File: config.mk
export PLATFORM = ihp-sg13g2
export DESIGN_NAME = alu_ctrl_seq_flat
export DESIGN_NICKNAME = d
export VERILOG_FILES = /design/src/rtl/alu_ctrl_if.sv /design/src/rtl/alu_ctrl_seq.sv /design/src/flat_wrapper.sv
export SDC_FILE = /design/constraint.sdc
export NUM_CORES = 1
export LEC_CHECK = 0
export BUFFER_PORTS_ARGS = -buffer_cell sg13g2_buf_2
export CAP_MARGIN = 40
export CORE_AREA = 20 20 83 86
export DETAILED_ROUTE_END_ITERATION = 10
export DIE_AREA = 0 0 103 106
export HOLD_SLACK_MARGIN = 0.03
export PLACE_DENSITY = 0.7
export SLEW_MARGIN = 15
export SYNTH_ARGS = -nofsm -noshare
export SYNTH_HDL_FRONTEND = slang
export SYNTH_SLANG_ARGS = --single-unit
File: constraint.sdc
create_clock -name clk -period 1.2 [get_ports clk]
set_clock_uncertainty 0.15 [all_clocks]
set_input_delay 0 -clock clk [delete_from_list [all_inputs] [get_ports clk]]
set_output_delay 0 -clock clk [all_outputs]
set_load 0.02 [all_outputs]
File: src/rtl/alu_ctrl_if.sv
// Request/response bundle between main control and the ALU-control sequencer.
// master = requester side, slave = alu_ctrl_seq side.
interface alu_ctrl_if #(
  parameter int unsigned CNT_W = 5
);
  logic             in_valid;
  logic             in_ready;
  logic [1:0]       alu_op;
  logic [5:0]       func;
  logic [1:0]       imm_sel;
  logic             flush;
  logic             out_valid;
  logic [3:0]       alu_ctr;
  logic             illegal;
  logic             md_busy;
  logic             md_step;
  logic [CNT_W-1:0] md_cnt;
  logic             hilo_we;

  modport master (
    output in_valid, alu_op, func, imm_sel, flush,
    input  in_ready, out_valid, alu_ctr, illegal, md_busy, md_step, md_cnt, hilo_we
  );

  modport slave (
    input  in_valid, alu_op, func, imm_sel, flush,
    output in_ready, out_valid, alu_ctr, illegal, md_busy, md_step, md_cnt, hilo_we
  );
endinterface

File: src/rtl/alu_ctrl_seq.sv
// Registered ALU-control decoder with a multi-cycle MULT/DIV sequencer.
// All outputs are registered; in_ready mirrors state==IDLE one cycle late-free (loaded from next state).
module alu_ctrl_seq #(
  parameter int unsigned MD_CYCLES = 32,
  parameter int unsigned CNT_W     = $clog2(MD_CYCLES),
  parameter logic [3:0]  ILL_CODE  = 4'b1111
) (
  input logic       clk,
  input logic       rst_n,
  alu_ctrl_if.slave bus
);

  localparam logic [3:0] C_AND   = 4'b0000;
  localparam logic [3:0] C_OR    = 4'b0001;
  localparam logic [3:0] C_ADD   = 4'b0010;
  localparam logic [3:0] C_XOR   = 4'b0011;
  localparam logic [3:0] C_SLL   = 4'b0100;
  localparam logic [3:0] C_SRL   = 4'b0101;
  localparam logic [3:0] C_SUB   = 4'b0110;
  localparam logic [3:0] C_SLT   = 4'b0111;
  localparam logic [3:0] C_SLTU  = 4'b1000;
  localparam logic [3:0] C_SRA   = 4'b1001;
  localparam logic [3:0] C_MULT  = 4'b1010;
  localparam logic [3:0] C_MULTU = 4'b1011;
  localparam logic [3:0] C_NOR   = 4'b1100;
  localparam logic [3:0] C_DIV   = 4'b1101;
  localparam logic [3:0] C_DIVU  = 4'b1110;

  typedef enum logic [1:0] {IDLE, MD_RUN, MD_DONE} state_t;

  state_t           state, next_state;
  logic             ready_q, ov_q, ill_q, busy_q, step_q, hilo_q;
  logic [3:0]       ctr_q;
  logic [CNT_W-1:0] cnt_q;

  logic             ready_d, ov_d, ill_d, busy_d, step_d, hilo_d;
  logic [3:0]       ctr_d;
  logic [CNT_W-1:0] cnt_d;

  logic       accept;
  logic [3:0] dec_code;
  logic       dec_ill;
  logic       dec_md;

  assign accept = bus.in_valid & ready_q;

  // Combinational decode of the presented request.
  always_comb begin
    dec_code = ILL_CODE;
    dec_ill  = 1'b0;
    dec_md   = 1'b0;
    case (bus.alu_op)
      2'b00: dec_code = C_ADD;
      2'b01: dec_code = C_SUB;
      2'b10: begin
        case (bus.func)
          6'b000000: dec_code = C_SLL;
          6'b000010: dec_code = C_SRL;
          6'b000011: dec_code = C_SRA;
          6'b011000: begin dec_code = C_MULT;  dec_md = 1'b1; end
          6'b011001: begin dec_code = C_MULTU; dec_md = 1'b1; end
          6'b011010: begin dec_code = C_DIV;   dec_md = 1'b1; end
          6'b011011: begin dec_code = C_DIVU;  dec_md = 1'b1; end
          6'b100000,
          6'b100001: dec_code = C_ADD;
          6'b100010,
          6'b100011: dec_code = C_SUB;
          6'b100100: dec_code = C_AND;
          6'b100101: dec_code = C_OR;
          6'b100110: dec_code = C_XOR;
          6'b100111: dec_code = C_NOR;
          6'b101010: dec_code = C_SLT;
          6'b101011: dec_code = C_SLTU;
          default:   dec_ill  = 1'b1;
        endcase
      end
      default: begin
        case (bus.imm_sel)
          2'b00:   dec_code = C_AND;
          2'b01:   dec_code = C_OR;
          2'b10:   dec_code = C_XOR;
          default: dec_code = C_SLT;
        endcase
      end
    endcase
  end

  // State and output registers.
  always_ff @(posedge clk) begin
    if (!rst_n) begin
      state   <= IDLE;
      ready_q <= 1'b0;
      ov_q    <= 1'b0;
      ill_q   <= 1'b0;
      busy_q  <= 1'b0;
      step_q  <= 1'b0;
      hilo_q  <= 1'b0;
      ctr_q   <= 4'b0000;
      cnt_q   <= '0;
    end else begin
      state   <= next_state;
      ready_q <= ready_d;
      ov_q    <= ov_d;
      ill_q   <= ill_d;
      busy_q  <= busy_d;
      step_q  <= step_d;
      hilo_q  <= hilo_d;
      ctr_q   <= ctr_d;
      cnt_q   <= cnt_d;
    end
  end

  // Next-state logic; flush wins over every transition.
  always_comb begin
    next_state = state;
    case (state)
      IDLE:    if (accept && !bus.flush && dec_md) next_state = MD_RUN;
      MD_RUN: begin
        if (bus.flush)          next_state = IDLE;
        else if (cnt_q == '0)   next_state = MD_DONE;
      end
      default: next_state = IDLE;
    endcase
  end

  // Next output values; alu_ctr holds unless a new code is produced.
  always_comb begin
    ready_d = (next_state == IDLE);
    ov_d    = 1'b0;
    ill_d   = 1'b0;
    busy_d  = 1'b0;
    step_d  = 1'b0;
    hilo_d  = 1'b0;
    ctr_d   = ctr_q;
    cnt_d   = '0;
    case (state)
      IDLE: begin
        if (accept && !bus.flush) begin
          ctr_d = dec_code;
          if (dec_md) begin
            busy_d = 1'b1;
            step_d = 1'b1;
            cnt_d  = CNT_W'(MD_CYCLES - 1);
          end else begin
            ov_d  = 1'b1;
            ill_d = dec_ill;
          end
        end
      end
      MD_RUN: begin
        if (!bus.flush) begin
          busy_d = 1'b1;
          if (cnt_q == '0) begin
            ov_d   = 1'b1;
            hilo_d = 1'b1;
          end else begin
            step_d = 1'b1;
            cnt_d  = cnt_q - CNT_W'(1);
          end
        end
      end
      default: ;
    endcase
  end

  assign bus.in_ready  = ready_q;
  assign bus.out_valid = ov_q;
  assign bus.illegal   = ill_q;
  assign bus.alu_ctr   = ctr_q;
  assign bus.md_busy   = busy_q;
  assign bus.md_step   = step_q;
  assign bus.md_cnt    = cnt_q;
  assign bus.hilo_we   = hilo_q;

endmodule

File: src/flat_wrapper.sv
// flat-port wrapper written by rule: the top's interface ports become plain ports
module alu_ctrl_seq_flat 
#(
  parameter int unsigned MD_CYCLES = 32,
  parameter int unsigned CNT_W     = $clog2(MD_CYCLES),
  parameter logic [3:0]  ILL_CODE  = 4'b1111
)
  (clk, rst_n, bus_in_valid, bus_alu_op, bus_func, bus_imm_sel, bus_flush, bus_in_ready, bus_out_valid, bus_alu_ctr, bus_illegal, bus_md_busy, bus_md_step, bus_md_cnt, bus_hilo_we);
  alu_ctrl_if #(.CNT_W(CNT_W)) bus_i ();
  input logic clk;
  input logic rst_n;
  input wire logic [$bits(bus_i.in_valid)-1:0] bus_in_valid;
  input wire logic [$bits(bus_i.alu_op)-1:0] bus_alu_op;
  input wire logic [$bits(bus_i.func)-1:0] bus_func;
  input wire logic [$bits(bus_i.imm_sel)-1:0] bus_imm_sel;
  input wire logic [$bits(bus_i.flush)-1:0] bus_flush;
  output wire logic [$bits(bus_i.in_ready)-1:0] bus_in_ready;
  output wire logic [$bits(bus_i.out_valid)-1:0] bus_out_valid;
  output wire logic [$bits(bus_i.alu_ctr)-1:0] bus_alu_ctr;
  output wire logic [$bits(bus_i.illegal)-1:0] bus_illegal;
  output wire logic [$bits(bus_i.md_busy)-1:0] bus_md_busy;
  output wire logic [$bits(bus_i.md_step)-1:0] bus_md_step;
  output wire logic [$bits(bus_i.md_cnt)-1:0] bus_md_cnt;
  output wire logic [$bits(bus_i.hilo_we)-1:0] bus_hilo_we;
  assign bus_i.in_valid = bus_in_valid;
  assign bus_i.alu_op = bus_alu_op;
  assign bus_i.func = bus_func;
  assign bus_i.imm_sel = bus_imm_sel;
  assign bus_i.flush = bus_flush;
  assign bus_in_ready = bus_i.in_ready;
  assign bus_out_valid = bus_i.out_valid;
  assign bus_alu_ctr = bus_i.alu_ctr;
  assign bus_illegal = bus_i.illegal;
  assign bus_md_busy = bus_i.md_busy;
  assign bus_md_step = bus_i.md_step;
  assign bus_md_cnt = bus_i.md_cnt;
  assign bus_hilo_we = bus_i.hilo_we;
  alu_ctrl_seq #(.MD_CYCLES(MD_CYCLES), .CNT_W(CNT_W), .ILL_CODE(ILL_CODE)) u_core (.clk(clk), .rst_n(rst_n), .bus(bus_i));
endmodule
# --- Word-level counts from Yosys, hierarchy flattened ---
# Index checks and enable logic that the tools add are counted.
totals:
  reg_bits: 17
  input_bits: 14
  out_inout_bits: 15
  elab_cells: 79
op_classes:
  n_addsub: 1
  eq_ne: 21
  n_mux: 27
  bitwise: 5
  n_reduce_logical: 16
ops:
  columns: ["op", "n"]
  rows:
  - ["== test 6 bit, second input constant", 10]
  - ["one-hot mux 4 bit (15 select lines)", 1]
  - ["== test 6 x 5 -> 1 bit, second input constant", 4]
  - ["two-way mux 5 bit", 4]
  - ["OR reduction 17 bit", 1]
  - ["== test 6 x 2 -> 1 bit, second input constant", 2]
  - ["two-way mux 1 bit", 12]
  - ["one-hot mux 4 bit (3 select lines)", 1]
  - ["one-hot mux 5 bit (2 select lines)", 1]
  - ["one-hot mux 3 bit (3 select lines)", 1]
  - ["logical NOT 2 bit", 4]
  - ["== test 2 x 1 -> 1 bit, second input constant", 3]
  - ["logical NOT 6 bit", 1]
  - ["two-way mux 2 bit", 3]
  - ["one-hot mux 1 bit (2 select lines)", 3]
  - ["logical NOT 5 bit", 1]
  - ["OR reduction 5 bit", 1]
  - ["subtractor 5 x 1 -> 5 bit, second input constant", 1]
  - ["== test 2 bit, second input constant", 2]
  - ["inverter 1 bit", 4]
  - ["one-hot mux 2 bit (2 select lines)", 1]
  - ["AND reduction 2 bit", 2]
  - ["OR reduction 2 bit", 2]
  - ["OR reduction 4 bit", 1]
  - ["other kinds (3)", 4]

# --- Depth between registers and ports, before layout ---
# Gate-level depths: netlist of the first run.
logic_depth:
  ltp_word: 8
  mapped_depth: 6
  mapped_depth_nobuf: 5

# --- Worst setup path before layout of the first run ---
# OpenSTA, ideal clock, no wires.
synth_path:
  path_kind: "register -> register"
  startpoint: "reg u_core.state[1]"
  endpoint: "reg u_core.cnt_q[0], in the netlist u_core.bus.md_cnt[0]"
  arrival_time_ps: 838
  required_ps: 922
  path_slack_ps: 84
  stages_incl_launch_ff: 6
  path_buffers: 0
  synth_period_minus_slack_ps: 1116
  cell_sequence: "dfrbpq_1 nor2_2 nand4_1 nor3_2 o21ai_1 a21oi_1"
synth_via:
  elab_chain_len: 2
  elab_cells_between_ends: 3
  classes_between: "eq/ne (1); mux (1); reduce/logical (1)"
synth_rtl:
  columns: ["item", "line", "rtl"]
  rows:
  - ["start, declared", "alu_ctrl_seq.sv:31", "state_t state, next_state;"]
  - ["start signal, assigned", "alu_ctrl_seq.sv:101", "state <= next_state;"]
  - ["== test 2 x 1 -> 1 bit / logical NOT 2 bit (equally long branches)", "alu_ctrl_seq.sv:136", "case (state)"]
  - ["one-hot mux 5 bit (2 select lines) *", "alu_ctrl_seq.sv:136", null]
  - ["end signal, assigned", "alu_ctrl_seq.sv:109", "cnt_q <= cnt_d;"]
  - ["end, declared", "alu_ctrl_seq.sv:34", "logic [CNT_W-1:0] cnt_q;"]
# Mark *: on every way between the ends. The rest lies on a longest branch, timed or not.
# A chain may end at the register's enable or synchronous reset.

# --- Worst setup path in the final report of the first run ---
layout_path:
  startpoint: "reg u_core.state[1]"
  endpoint: "reg u_core.cnt_q[2], in the netlist u_core.bus.md_cnt[2]"
# Same word-level chain as after synthesis.

==> results of run 1 <==
## state kept, by name, indices dropped and copies added, names as in the netlist
name                  cells
u_core.bus.md_busy        1
u_core.bus.hilo_we        1
u_core.bus.md_step        1
u_core.bus.in_ready       1
u_core.bus.out_valid      1
u_core.state              2
u_core.bus.md_cnt         5
u_core.bus.illegal        1
u_core.bus.alu_ctr        4
## path summary, 6_finish.rpt
kind / slack, ns / to / startpoint / cells after the start
setup / recovery: 0.04 / u_core.bus.md_cnt[2] / u_core.state[1] / 6
hold / removal: -0.10 / u_core.bus.md_cnt[4] / bus_flush / 4
setup reg to reg: 0.04 / u_core.bus.md_cnt[2] / u_core.state[1] / 6
hold reg to reg: 0.16 / u_core.bus.alu_ctr[0] / u_core.bus.alu_ctr[0] / 2
## power groups by stage
stage / clock network, W / registers [W] / logic [W]
after floorplan: 0 / 0.000789 / 0.0000511
after CTS: 0.000231 / 0.000772 / 0.000120
after global placement: 0 / 0.000785 / 0.0000945
after global routing: 0.000255 / 0.000771 / 0.000137
final: 0.000222 / 0.000772 / 0.000126
after detailed placement: 0 / 0.000785 / 0.0000964
## layout make-up
type                    count  area share (%)
multi-input cells          89            36.0
flip-flops and latches     17            34.6
repair buffers             45            19.9
tie cells                  17            5.12
clock buffers               5            1.88
inverters                   8            1.81
clock inverters             3           0.678
## cells in the mapped netlist (all sizes together)
library cell   n  area share [%]
nor2           7             3.1
or4            1            0.83
nand3          3             1.6
tiehi          1            0.41
or2            3             1.6
a221oi         2             1.7
nand2b         8             4.1
nor3           6             3.5
nor2b          8             4.1
xor2           1            0.83
xnor2          1            0.83
dfrbpq        17              48
nor4           4             2.5
nand4          2             1.2
o21ai         14             7.3
a21o           2             1.5
buf            1            0.83
inv            8             2.5
a22oi          2             1.2
and3           1            0.73
and4           1            0.83
nand2         11             4.8
a21oi         11             5.7
or3            1            0.73
## tightest hold or removal path, stage by stage
cell     delay, ns
buf_2         0.06
nor2_2        0.04
nand4_1       0.05
a21oi_1       0.06
## layer usage
metal	GRT usage [%]	part of all wire, %	wire length (um)	vias to the layer above
Metal1	-	-	-	537
Metal2	14.4	53	2180	459
Metal3	8.00	42	1700	49
Metal4	0	5.1	207	0
Metal5	0	0	0	-
## stage by stage
| step | worst slack [ns] | TNS [ns] | instances |
|---|---|---|---|
| after global placement | 0.0824 | 0 | 164 |
| final | 0.0360 | 0 | 184 |
| after detailed placement | 0.0414 | 0 | 164 |
| after floorplan | 0.0844 | 0 | 132 |
| after global routing | -0.0272 | -0.0911 | 184 |
| after CTS | 0.0227 | 0 | 183 |
## logic make-up (layout without fill, tap and decap cells)
| family | count (synthesis) | in the layout | share of synthesized area, % |
|---|---|---|---|
| xor+xnor | 2 | 2 | 1.66 |
| compound gates | 31 | 31 | 17.3 |
| simple gates | 56 | 56 | 29.7 |
| other cells | 1 | 17 | 0.415 |
| buf+inv | 9 | 61 | 3.32 |
| flops | 17 | 17 | 47.6 |
## what timing repair did
| item | in CTS | in global routing |
|---|---|---|
| setup endpoints to repair | 0 | 7 |
| setup buffers | 0 | 1 |
| endpoints found under the hold margin | 17 | 4 |
| gates resized for setup | 0 | 3 |
==> metrics.txt, run 1 <==
dpl cell area=about 2100 sq um; cell family with most CP delay=simple AND/OR/NAND/NOR gates; Critical Path Slowest Stage Cell=dfrbpq_1; Max-Slew Margin vs Limit=93.1%; fin crit share=97.0%; Fill cells=204; grt total ovfl=0; Worst Tran Pin Value=0.172 ns; max-fanout violation count=0; CTS Buf Count=5; Sequential Power Share=68.9%; largest net degree at the start of global routing=9; P_int=between 0.0009 and 0.001 W; Post-Syn Area=1750 sq um; # DRC=0; number of max-cap violations=0; Setup Viol. Count Final=0; initial core utilization=46.3%; leading cell type in the layout, fill and taps excluded=buf_2; CTS Root Cell=buf_2; status=complete, but fails checks; Worst Path Max Fanout=6; Yosys cell types=27; Sequential Area=833 sq um; # IOs=29; CP endpoint kind=flop; core box area=3770 sq um; sequential element share of the synthesized area=47.6%; CTS tree=done; clock group share of total power=between 10% and 20%; final hold violation count=4; Vias/cell=5.68; Post-Syn Instances=116; Tot Pwr=~0.0011 W; Chip Height=106 um; Finished Cell Area=2410 sq um; final slew viol count=0; worst skew pair latency=0.19 ns; Power per Cell Area=465 nW/um^2; Hold WS=-0.103 ns; total number of vias=~1000; number of global-route vias before repair=1024; antenna violations before repair=0; final wirelength=4090 um; Multi-input gate area=a little under 900 sq um; Syn. warnings=1; RD Place Congestion=0.495; final core utilization=between 60% and 70%; Post-CTS Hold Fix Bufs=11; H-tree depth=2; Post-DRT Antenna Nets=0; net load switching power=0.000201 W; Comb power frac=around 11%; Buffers on Ports=28; Worst Path Buf+Inv=1; crit start category=flop; first-pass GRT wire length=6220 um; CTS Sinks=17; Avg WL per Cell=22.2 um; Rows=16; clk buf depth=2; Hold Crit Class=in2reg; Die ar.=10900 sq um; switching part of the total=between 15 and 20%; Cell Chain, Critical Path=nor2_2 -> nand4_1 -> nor3_2 -> o21ai_1 -> buf_2 -> a21oi_1; Crit path largest cell delay=0.19 ns; Initial DRT Pass Iterations=4; WS Path Type=reg2reg; Period minus WS final=1.16 ns; register bit total from synthesis=17; Worst EP arrival=1.08 ns; most frequent cells in the layout=buf_2, dfrbpq_1, tiehi; synth-to-layout area growth=37.7%; VDD IR-drop max=0.00419 V; initial drt markers=122; dpl hpwl=2990 um; overall die width=103 um; Global Route Usage Sum=5.37%; Clock transition at path regs=0.05 ns; failing checks=hold timing; Post-Syn Area per Cell=15.1 sq um; Max Clk Rate=roughly 860 MHz; Leak=a little under 100 nW; Final #Nets=slightly below 200; TAP cells=0; layout cell share with drive strength beyond 1=21.7%; CP required=between 1 and 1.5 ns; n_diodes=0
Power figures use the tool's default switching activity.
==> inputs of run 2 (changes only) <==
--- a/config.mk
+++ b/config.mk
@@ -5,13 +5,14 @@
 export SDC_FILE = /design/constraint.sdc
 export NUM_CORES = 1
 export LEC_CHECK = 0
+export ABC_AREA = 1
 export BUFFER_PORTS_ARGS = -buffer_cell sg13g2_buf_2
 export CAP_MARGIN = 40
 export CORE_AREA = 20 20 83 86
 export DETAILED_ROUTE_END_ITERATION = 10
 export DIE_AREA = 0 0 103 106
 export HOLD_SLACK_MARGIN = 0.03
-export PLACE_DENSITY = 0.7
+export PLACE_DENSITY = 0.71
 export SLEW_MARGIN = 15
 export SYNTH_ARGS = -nofsm -noshare
 export SYNTH_HDL_FRONTEND = slang
==> metrics.txt, run 2 <==
n_diodes=0 (unchanged); Cell Chain, Critical Path=dlygate4sd3_1 -> buf_2 -> nand2_1 -> a21oi_1 -> dlygate4sd3_1 -> nor2_1 -> a21oi_1 (was nor2_2 -> nand4_1 -> nor3_2 -> o21ai_1 -> buf_2 -> a21oi_1); number of max-cap violations=0 (unchanged); # IOs=29 (unchanged); final hold violation count=1 (was 4); # DRC=0 (unchanged); TAP cells=0 (unchanged); cell taking the most area after synthesis=dfrbpq_1 (unchanged); initial core utilization=47.3% (was 46.3%); total number of vias=930 (was 1045); Final #Nets=206 (was 197); fin cells=193 (was 184); Max Clk Rate=866 MHz (was 859 MHz); crit start category=input pin (was flop); overall die width=103 um (unchanged); WS Path Type=in2reg (was reg2reg); Power per Cell Area=459 nW/um^2 (was 465 nW/um^2); antenna violations before repair=0 (unchanged); core box area=3770 sq um (unchanged); CTS Buf Count=5 (unchanged); Avg WL per Cell=16.7 um (was 22.2 um); synth-to-layout area growth=33.6% (was 37.7%); Critical Path Slowest Stage Cell=dlygate4sd3_1 (was dfrbpq_1); CTS Sinks=17 (unchanged); dpl cell area=2170 sq um (was 2140 sq um); Post-Syn Area=1790 sq um (was 1750 sq um); leading cell type in the layout, fill and taps excluded=buf_2 (unchanged); Clock transition at path regs=0.05 ns (about the same); Vias/cell=4.82 (was 5.68); CP required=1.12 ns (was 1.11 ns); CTS tree=done (unchanged); R2R Setup Slk=0.07 ns (was 0.04 ns); clk buf depth=2 (unchanged); Hold Crit Class=in2reg (unchanged); Syn. warnings=1 (unchanged); unrepaired setup endpoints after global routing=no; Post-DRT Antenna Nets=0 (unchanged); Worst Path Max Fanout=2 (was 6); Hold WS=-0.0183 ns (was -0.103 ns); most frequent cells in the layout=buf_2, inv_1, nand2_1 (was buf_2, dfrbpq_1, tiehi); final wirelength=3220 um (was 4090 um); fin crit share=96.2% (was 97.0%); commonest cells in the netlist=inv_1, nand2_1, dfrbpq_1 (was dfrbpq_1, o21ai_1, a21oi_1); sequential element share of the synthesized area=46.6% (was 47.6%); layout cell share with drive strength beyond 1=26.9% (was 21.7%); Die ar.=10900 sq um (unchanged); r2r worst-path depth=8 (was 6); RD Place Congestion=0.538 (was 0.495); max-fanout violation count=0 (unchanged); first-pass GRT wire length=5420 um (was 6220 um); placed cell count=176 (was 164); Rows=16 (unchanged); reg2reg start=u_core.bus.md_cnt[0] (was u_core.state[1]); area share of the largest cell type after synthesis=46.6% (was 47.6%); Setup Viol. Count Final=0 (unchanged); final slew viol count=0 (unchanged); Leak=97.6 nW (was 96.3 nW); Synth area leaders=dfrbpq_1, a21oi_1, nand2_1 (was dfrbpq_1, o21ai_1, a21oi_1); Setup WS pre-CTS=0.102 ns (was 0.0414 ns); failing checks=hold timing (unchanged); Worst Tran Pin Value=0.132 ns (was 0.172 ns); Fin Setup TNS=0 ns (unchanged); status=complete, but fails checks (unchanged); Worst EP arrival=1.08 ns (about the same); CTS Root Cell=buf_2 (unchanged); Period minus WS final=1.15 ns (was 1.16 ns); Initial DRT Pass Iterations=4 (unchanged); hold path depth=5 (was 4); Post-Syn Area per Cell=13.7 sq um (was 15.1 sq um); max FFs per register=5 (unchanged); number of global-route vias before repair=988 (was 1024); dpl hpwl=2680 um (was 2990 um); VDD IR-drop max=0.00280 V (was 0.00419 V); worst skew pair latency=0.19 ns (about the same); grt total ovfl=0 (unchanged); WHS Endpoint=u_core.bus.alu_ctr[0] (was u_core.bus.md_cnt[4]); post-CTS setup buffer count=0 (unchanged); Chip Height=106 um (unchanged); ys flop type=dfrbpq_1 (unchanged); CP endpoint kind=flop (unchanged); largest net degree at the start of global routing=8 (was 9); register bit total from synthesis=17 (unchanged); initial drt markers=36 (was 122); H-tree depth=2 (unchanged); Finished Cell Area=2390 sq um (was 2410 sq um); worst min-delay path startpoint=bus_imm_sel[1] (was bus_flush); Global Route Usage Sum=4.56% (was 5.37%); Reg-to-Reg End=u_core.bus.md_cnt[0] (was u_core.bus.md_cnt[2]); Crit path largest cell delay=0.38 ns (was 0.19 ns); Yosys cell types=23 (was 27); Max-Slew Margin vs Limit=94.7% (was 93.1%); Buffers on Ports=28 (unchanged); worst setup margin=0.0458 ns (was 0.0360 ns); Post-Syn Instances=130 (was 116)
## run 2: cell types whose count changed in the layout (fill, tap and decap cells not counted), moves of 5 or more
| cell | before | now |
|---|---|---|
| a21oi_1 | 11 | 16 |
| inv_1 | 11 | 22 |
| nand2_1 | 9 | 18 |
| nand2_2 | 2 | 7 |
| nand2b_1 | 8 | 1 |
| nor2_1 | 6 | 15 |
| nor2b_1 | 8 | 1 |
| o21ai_1 | 14 | 8 |
## run 2: final cells by class
class | count | area (sq um)
Timing Repair Buffer | 40 | 430
Sequential cell | 17 | 833
Inverter | 24 | 147
Multi-Input combinational cell | 87 | 791
Clock inverter | 3 | 16.3
Fill cell | 206 | 1390
Clock buffer | 5 | 45.4
Tie cell | 17 | 123
## run 2: where the power goes
group          internal, W  total, W  switching (W)
Combinational    0.0000501  0.000109      0.0000589
Clock            0.0000900  0.000214       0.000124
Sequential        0.000771  0.000773     0.00000238
## run 2: per-layer routing
layer	vias to the layer above	global-route usage [%]	wire length [um]
Metal4	0	0	20
Metal1	527	-	-
Metal2	396	10.7	1600
Metal3	7	7.90	1610
Metal5	-	0	0
## run 2: cell families (layout without fill, tap and decap cells)
logic type	after synthesis	count (layout)	synth area share (%)
xor+xnor	3	3	2.44
other cells	1	17	0.407
buf+inv	25	72	9.04
compound gates	24	24	12.2
flops	17	17	46.6
simple gates	60	60	29.3
## run 2: what timing repair did
action | in CTS | in global routing
setup endpoints to repair | 0 | 7
hold buffers | 10 | 0
endpoints found under the hold margin | 17 | 0
resized for setup | 0 | 2
## run 2: worst max path at each step
| stage | end | slack (ns) | startpoint |
|---|---|---|---|
| finish | u_core.bus.alu_ctr[2] | 0.05 | bus_imm_sel[0] |
| global route | u_core.bus.alu_ctr[1] | 0.008 | bus_alu_op[1] |
| CTS | u_core.bus.alu_ctr[2] | 0.03 | bus_imm_sel[0] |
| detailed placement | u_core.bus.md_cnt[0] | 0.10 | u_core.bus.md_cnt[0] |
| global placement | u_core.state[0] | 0.10 | u_core.bus.md_cnt[0] |
| floorplan | u_core.bus.md_cnt[0] | 0.14 | u_core.bus.md_cnt[0] |
## run 2: worst max-delay path: cells and delay by family
kind / cells / cell delay [ns]
AND/OR/NAND/NOR: 2 / 0.13
AO/OA/AOI/OAI: 2 / 0.13
buffers and inverters: 3 / 0.82
## run 2: per-stage QoR
stage,utilization [%],total power [W]
global route,63.2,0.00113
CTS,63.5,0.00110
global placement,57.5,0.000872
detailed placement,57.5,0.000874
floorplan,-,0.000837
finish,63.2,0.00110
==> inputs of run 3 (changes only) <==
--- a/config.mk
+++ b/config.mk
@@ -6,7 +6,7 @@
 export NUM_CORES = 1
 export LEC_CHECK = 0
 export ABC_AREA = 1
-export BUFFER_PORTS_ARGS = -buffer_cell sg13g2_buf_2
+export BUFFER_PORTS_ARGS = -buffer_cell sg13g2_buf_4
 export CAP_MARGIN = 40
 export CORE_AREA = 20 20 83 86
 export DETAILED_ROUTE_END_ITERATION = 10
==> metrics.txt, run 3 (same netlist as run 2, synthesis figures left out) <==
clk buf depth=2 (unchanged); Crit path largest cell delay=0.38 ns (about the same); layout cell share with drive strength beyond 1=27.9% (was 26.9%); Hold WS=0.0413 ns (was -0.0183 ns); number of max-cap violations=0 (unchanged); Rows=16 (unchanged); Leak=89.0 nW (was 97.6 nW); worst setup margin=0.0308 ns (was 0.0458 ns); Vias/cell=4.85 (was 4.82); WS Path Type=in2reg (unchanged); CTS Sinks=17 (unchanged); final slew viol count=0 (unchanged); Metal3 wire len=1650 um (was 1610 um); leading cell type in the layout, fill and taps excluded=buf_4 (was buf_2); Max-Slew Margin vs Limit=94.6% (was 94.7%); Worst Tran Pin Value=0.135 ns (was 0.132 ns); top routing layer used=Metal4 (unchanged); Hold Crit Class=in2reg (unchanged); total number of vias=955 (was 930); TAP cells=0 (unchanged); Worst Path Max Fanout=3 (was 2); initial core utilization=47.3% (unchanged); Post-DRT Antenna Nets=0 (unchanged); number of global-route vias before repair=1031 (was 988); largest net degree at the start of global routing=8 (unchanged); most frequent CP cell=dlygate4sd3_1; VDD IR-drop max=0.00208 V (was 0.00280 V); fin crit share=97.4% (was 96.2%); Power per Cell Area=432 nW/um^2 (was 459 nW/um^2); Worst EP arrival=1.09 ns (was 1.08 ns); Buffers on Ports=28 (unchanged); first-pass GRT wire length=5880 um (was 5420 um); Metal2 Wirelength=1670 um (was 1600 um); max-fanout violation count=0 (unchanged); Cell Chain, Critical Path=dlygate4sd3_1 -> buf_4 -> inv_1 -> a21oi_1 -> dlygate4sd3_1 -> nor2_1 -> a21oi_2 (was dlygate4sd3_1 -> buf_2 -> nand2_1 -> a21oi_1 -> dlygate4sd3_1 -> nor2_1 -> a21oi_1); Critical Path Slowest Stage Cell=dlygate4sd3_1 (unchanged); R2R Setup Slk=0.09 ns (was 0.07 ns); Die ar.=10900 sq um (unchanged); overall die width=103 um (unchanged); # DRC=0 (unchanged); CTS Buf Count=5 (unchanged); CP endpoint kind=flop (unchanged); Tot Pwr=0.00112 W (was 0.00110 W); Clock transition at path regs=0.06 ns (was 0.05 ns); crit start category=input pin (unchanged); Initial DRT Pass Iterations=4 (unchanged); Setup WS pre-CTS=0.0910 ns (was 0.102 ns); dpl hpwl=2650 um (was 2680 um); Period minus WS final=1.17 ns (was 1.15 ns); initial drt markers=42 (was 36); CTS tree=done (unchanged); status=finished, final reports clean (was complete, but fails checks); max FFs per register=5 (unchanged); Avg WL per Cell=17.4 um (was 16.7 um); antenna violations before repair=0 (unchanged); Chip Height=106 um (unchanged); most frequent cells in the layout=buf_4, inv_1, nand2_1 (was buf_2, inv_1, nand2_1); # IOs=29 (unchanged); RD Place Congestion=0.536 (was 0.538); Final #Nets=210 (was 206); Global Route Usage Sum=4.88% (was 4.56%); grt total ovfl=0 (unchanged); n_diodes=0 (unchanged); CTS Root Cell=buf_2 (unchanged); synth-to-layout area growth=44.9% (was 33.6%); final wirelength=3420 um (was 3220 um); Max Clk Rate=855 MHz (was 866 MHz); Setup Viol. Count Final=0 (unchanged); worst skew pair latency=0.18 ns (was 0.19 ns); CP required=1.12 ns (about the same); core box area=3770 sq um (unchanged); Metal4 routed WL=92 um (was 20 um); final hold violation count=0 (was 1); H-tree depth=2 (unchanged)
run 3: critical path, delay by kind of cell:
kind,cells,cell delay (ns)
buffers and inverters,4,0.88
and+or+nand+nor,1,0.10
AOI/OAI and AO/OA,2,0.11
run 3: timing repair:
action	4_1_cts	5_1_grt
hold endpoints to repair	17	0
endpoints found under the setup margin	0	7
gates resized for setup	0	5
hold buffers	10	0
setup buffers	0	4
run 3: final cells by class:
type | count | area (sq um)
fill | 201 | 1190
sequential | 17 | 835
multi-input combinational | 87 | 800
timing repair buffer | 44 | 621
inverter | 24 | 147
tie | 17 | 123
clock buffer | 5 | 45.4
clock inverter | 3 | 16.3
run 3: power breakdown:
group          internal (W)  total, W  switching, W
Clock             0.0000902  0.000217      0.000127
Combinational     0.0000664  0.000128     0.0000619
Sequential         0.000770  0.000773    0.00000276
run 3: path summary, 6_finish.rpt:
| kind | endpoint | startpoint | depth (start not counted) |
|---|---|---|---|
| worst max-delay path | u_core.bus.alu_ctr[2] | bus_alu_op[0] | 7 |
| worst min-delay path | u_core.bus.md_cnt[0] | bus_in_valid | 6 |
| worst max register to register | u_core.bus.md_cnt[1] | u_core.bus.md_cnt[1] | 8 |
| worst min register to register | u_core.bus.md_cnt[0] | u_core.bus.md_cnt[0] | 1 |
run 3: per-layer routing:
metal / up-vias / track usage [%]
Metal5: - / 0
Metal4: 0 / 0
Metal3: 17 / 8.36
Metal2: 401 / 11.6
Metal1: 537 / -
run 3: stage by stage:
step                TNS [ns]  cells  cell area [sq um]  utilization [%]
CTS                        0    193               2540             67.3
global placement           0    175               2320             61.3
detailed placement         0    175               2320             61.3
global route         -0.0174    197               2590             68.6
floorplan                  0    146               1900                -
finish                     0    197               2590             68.6
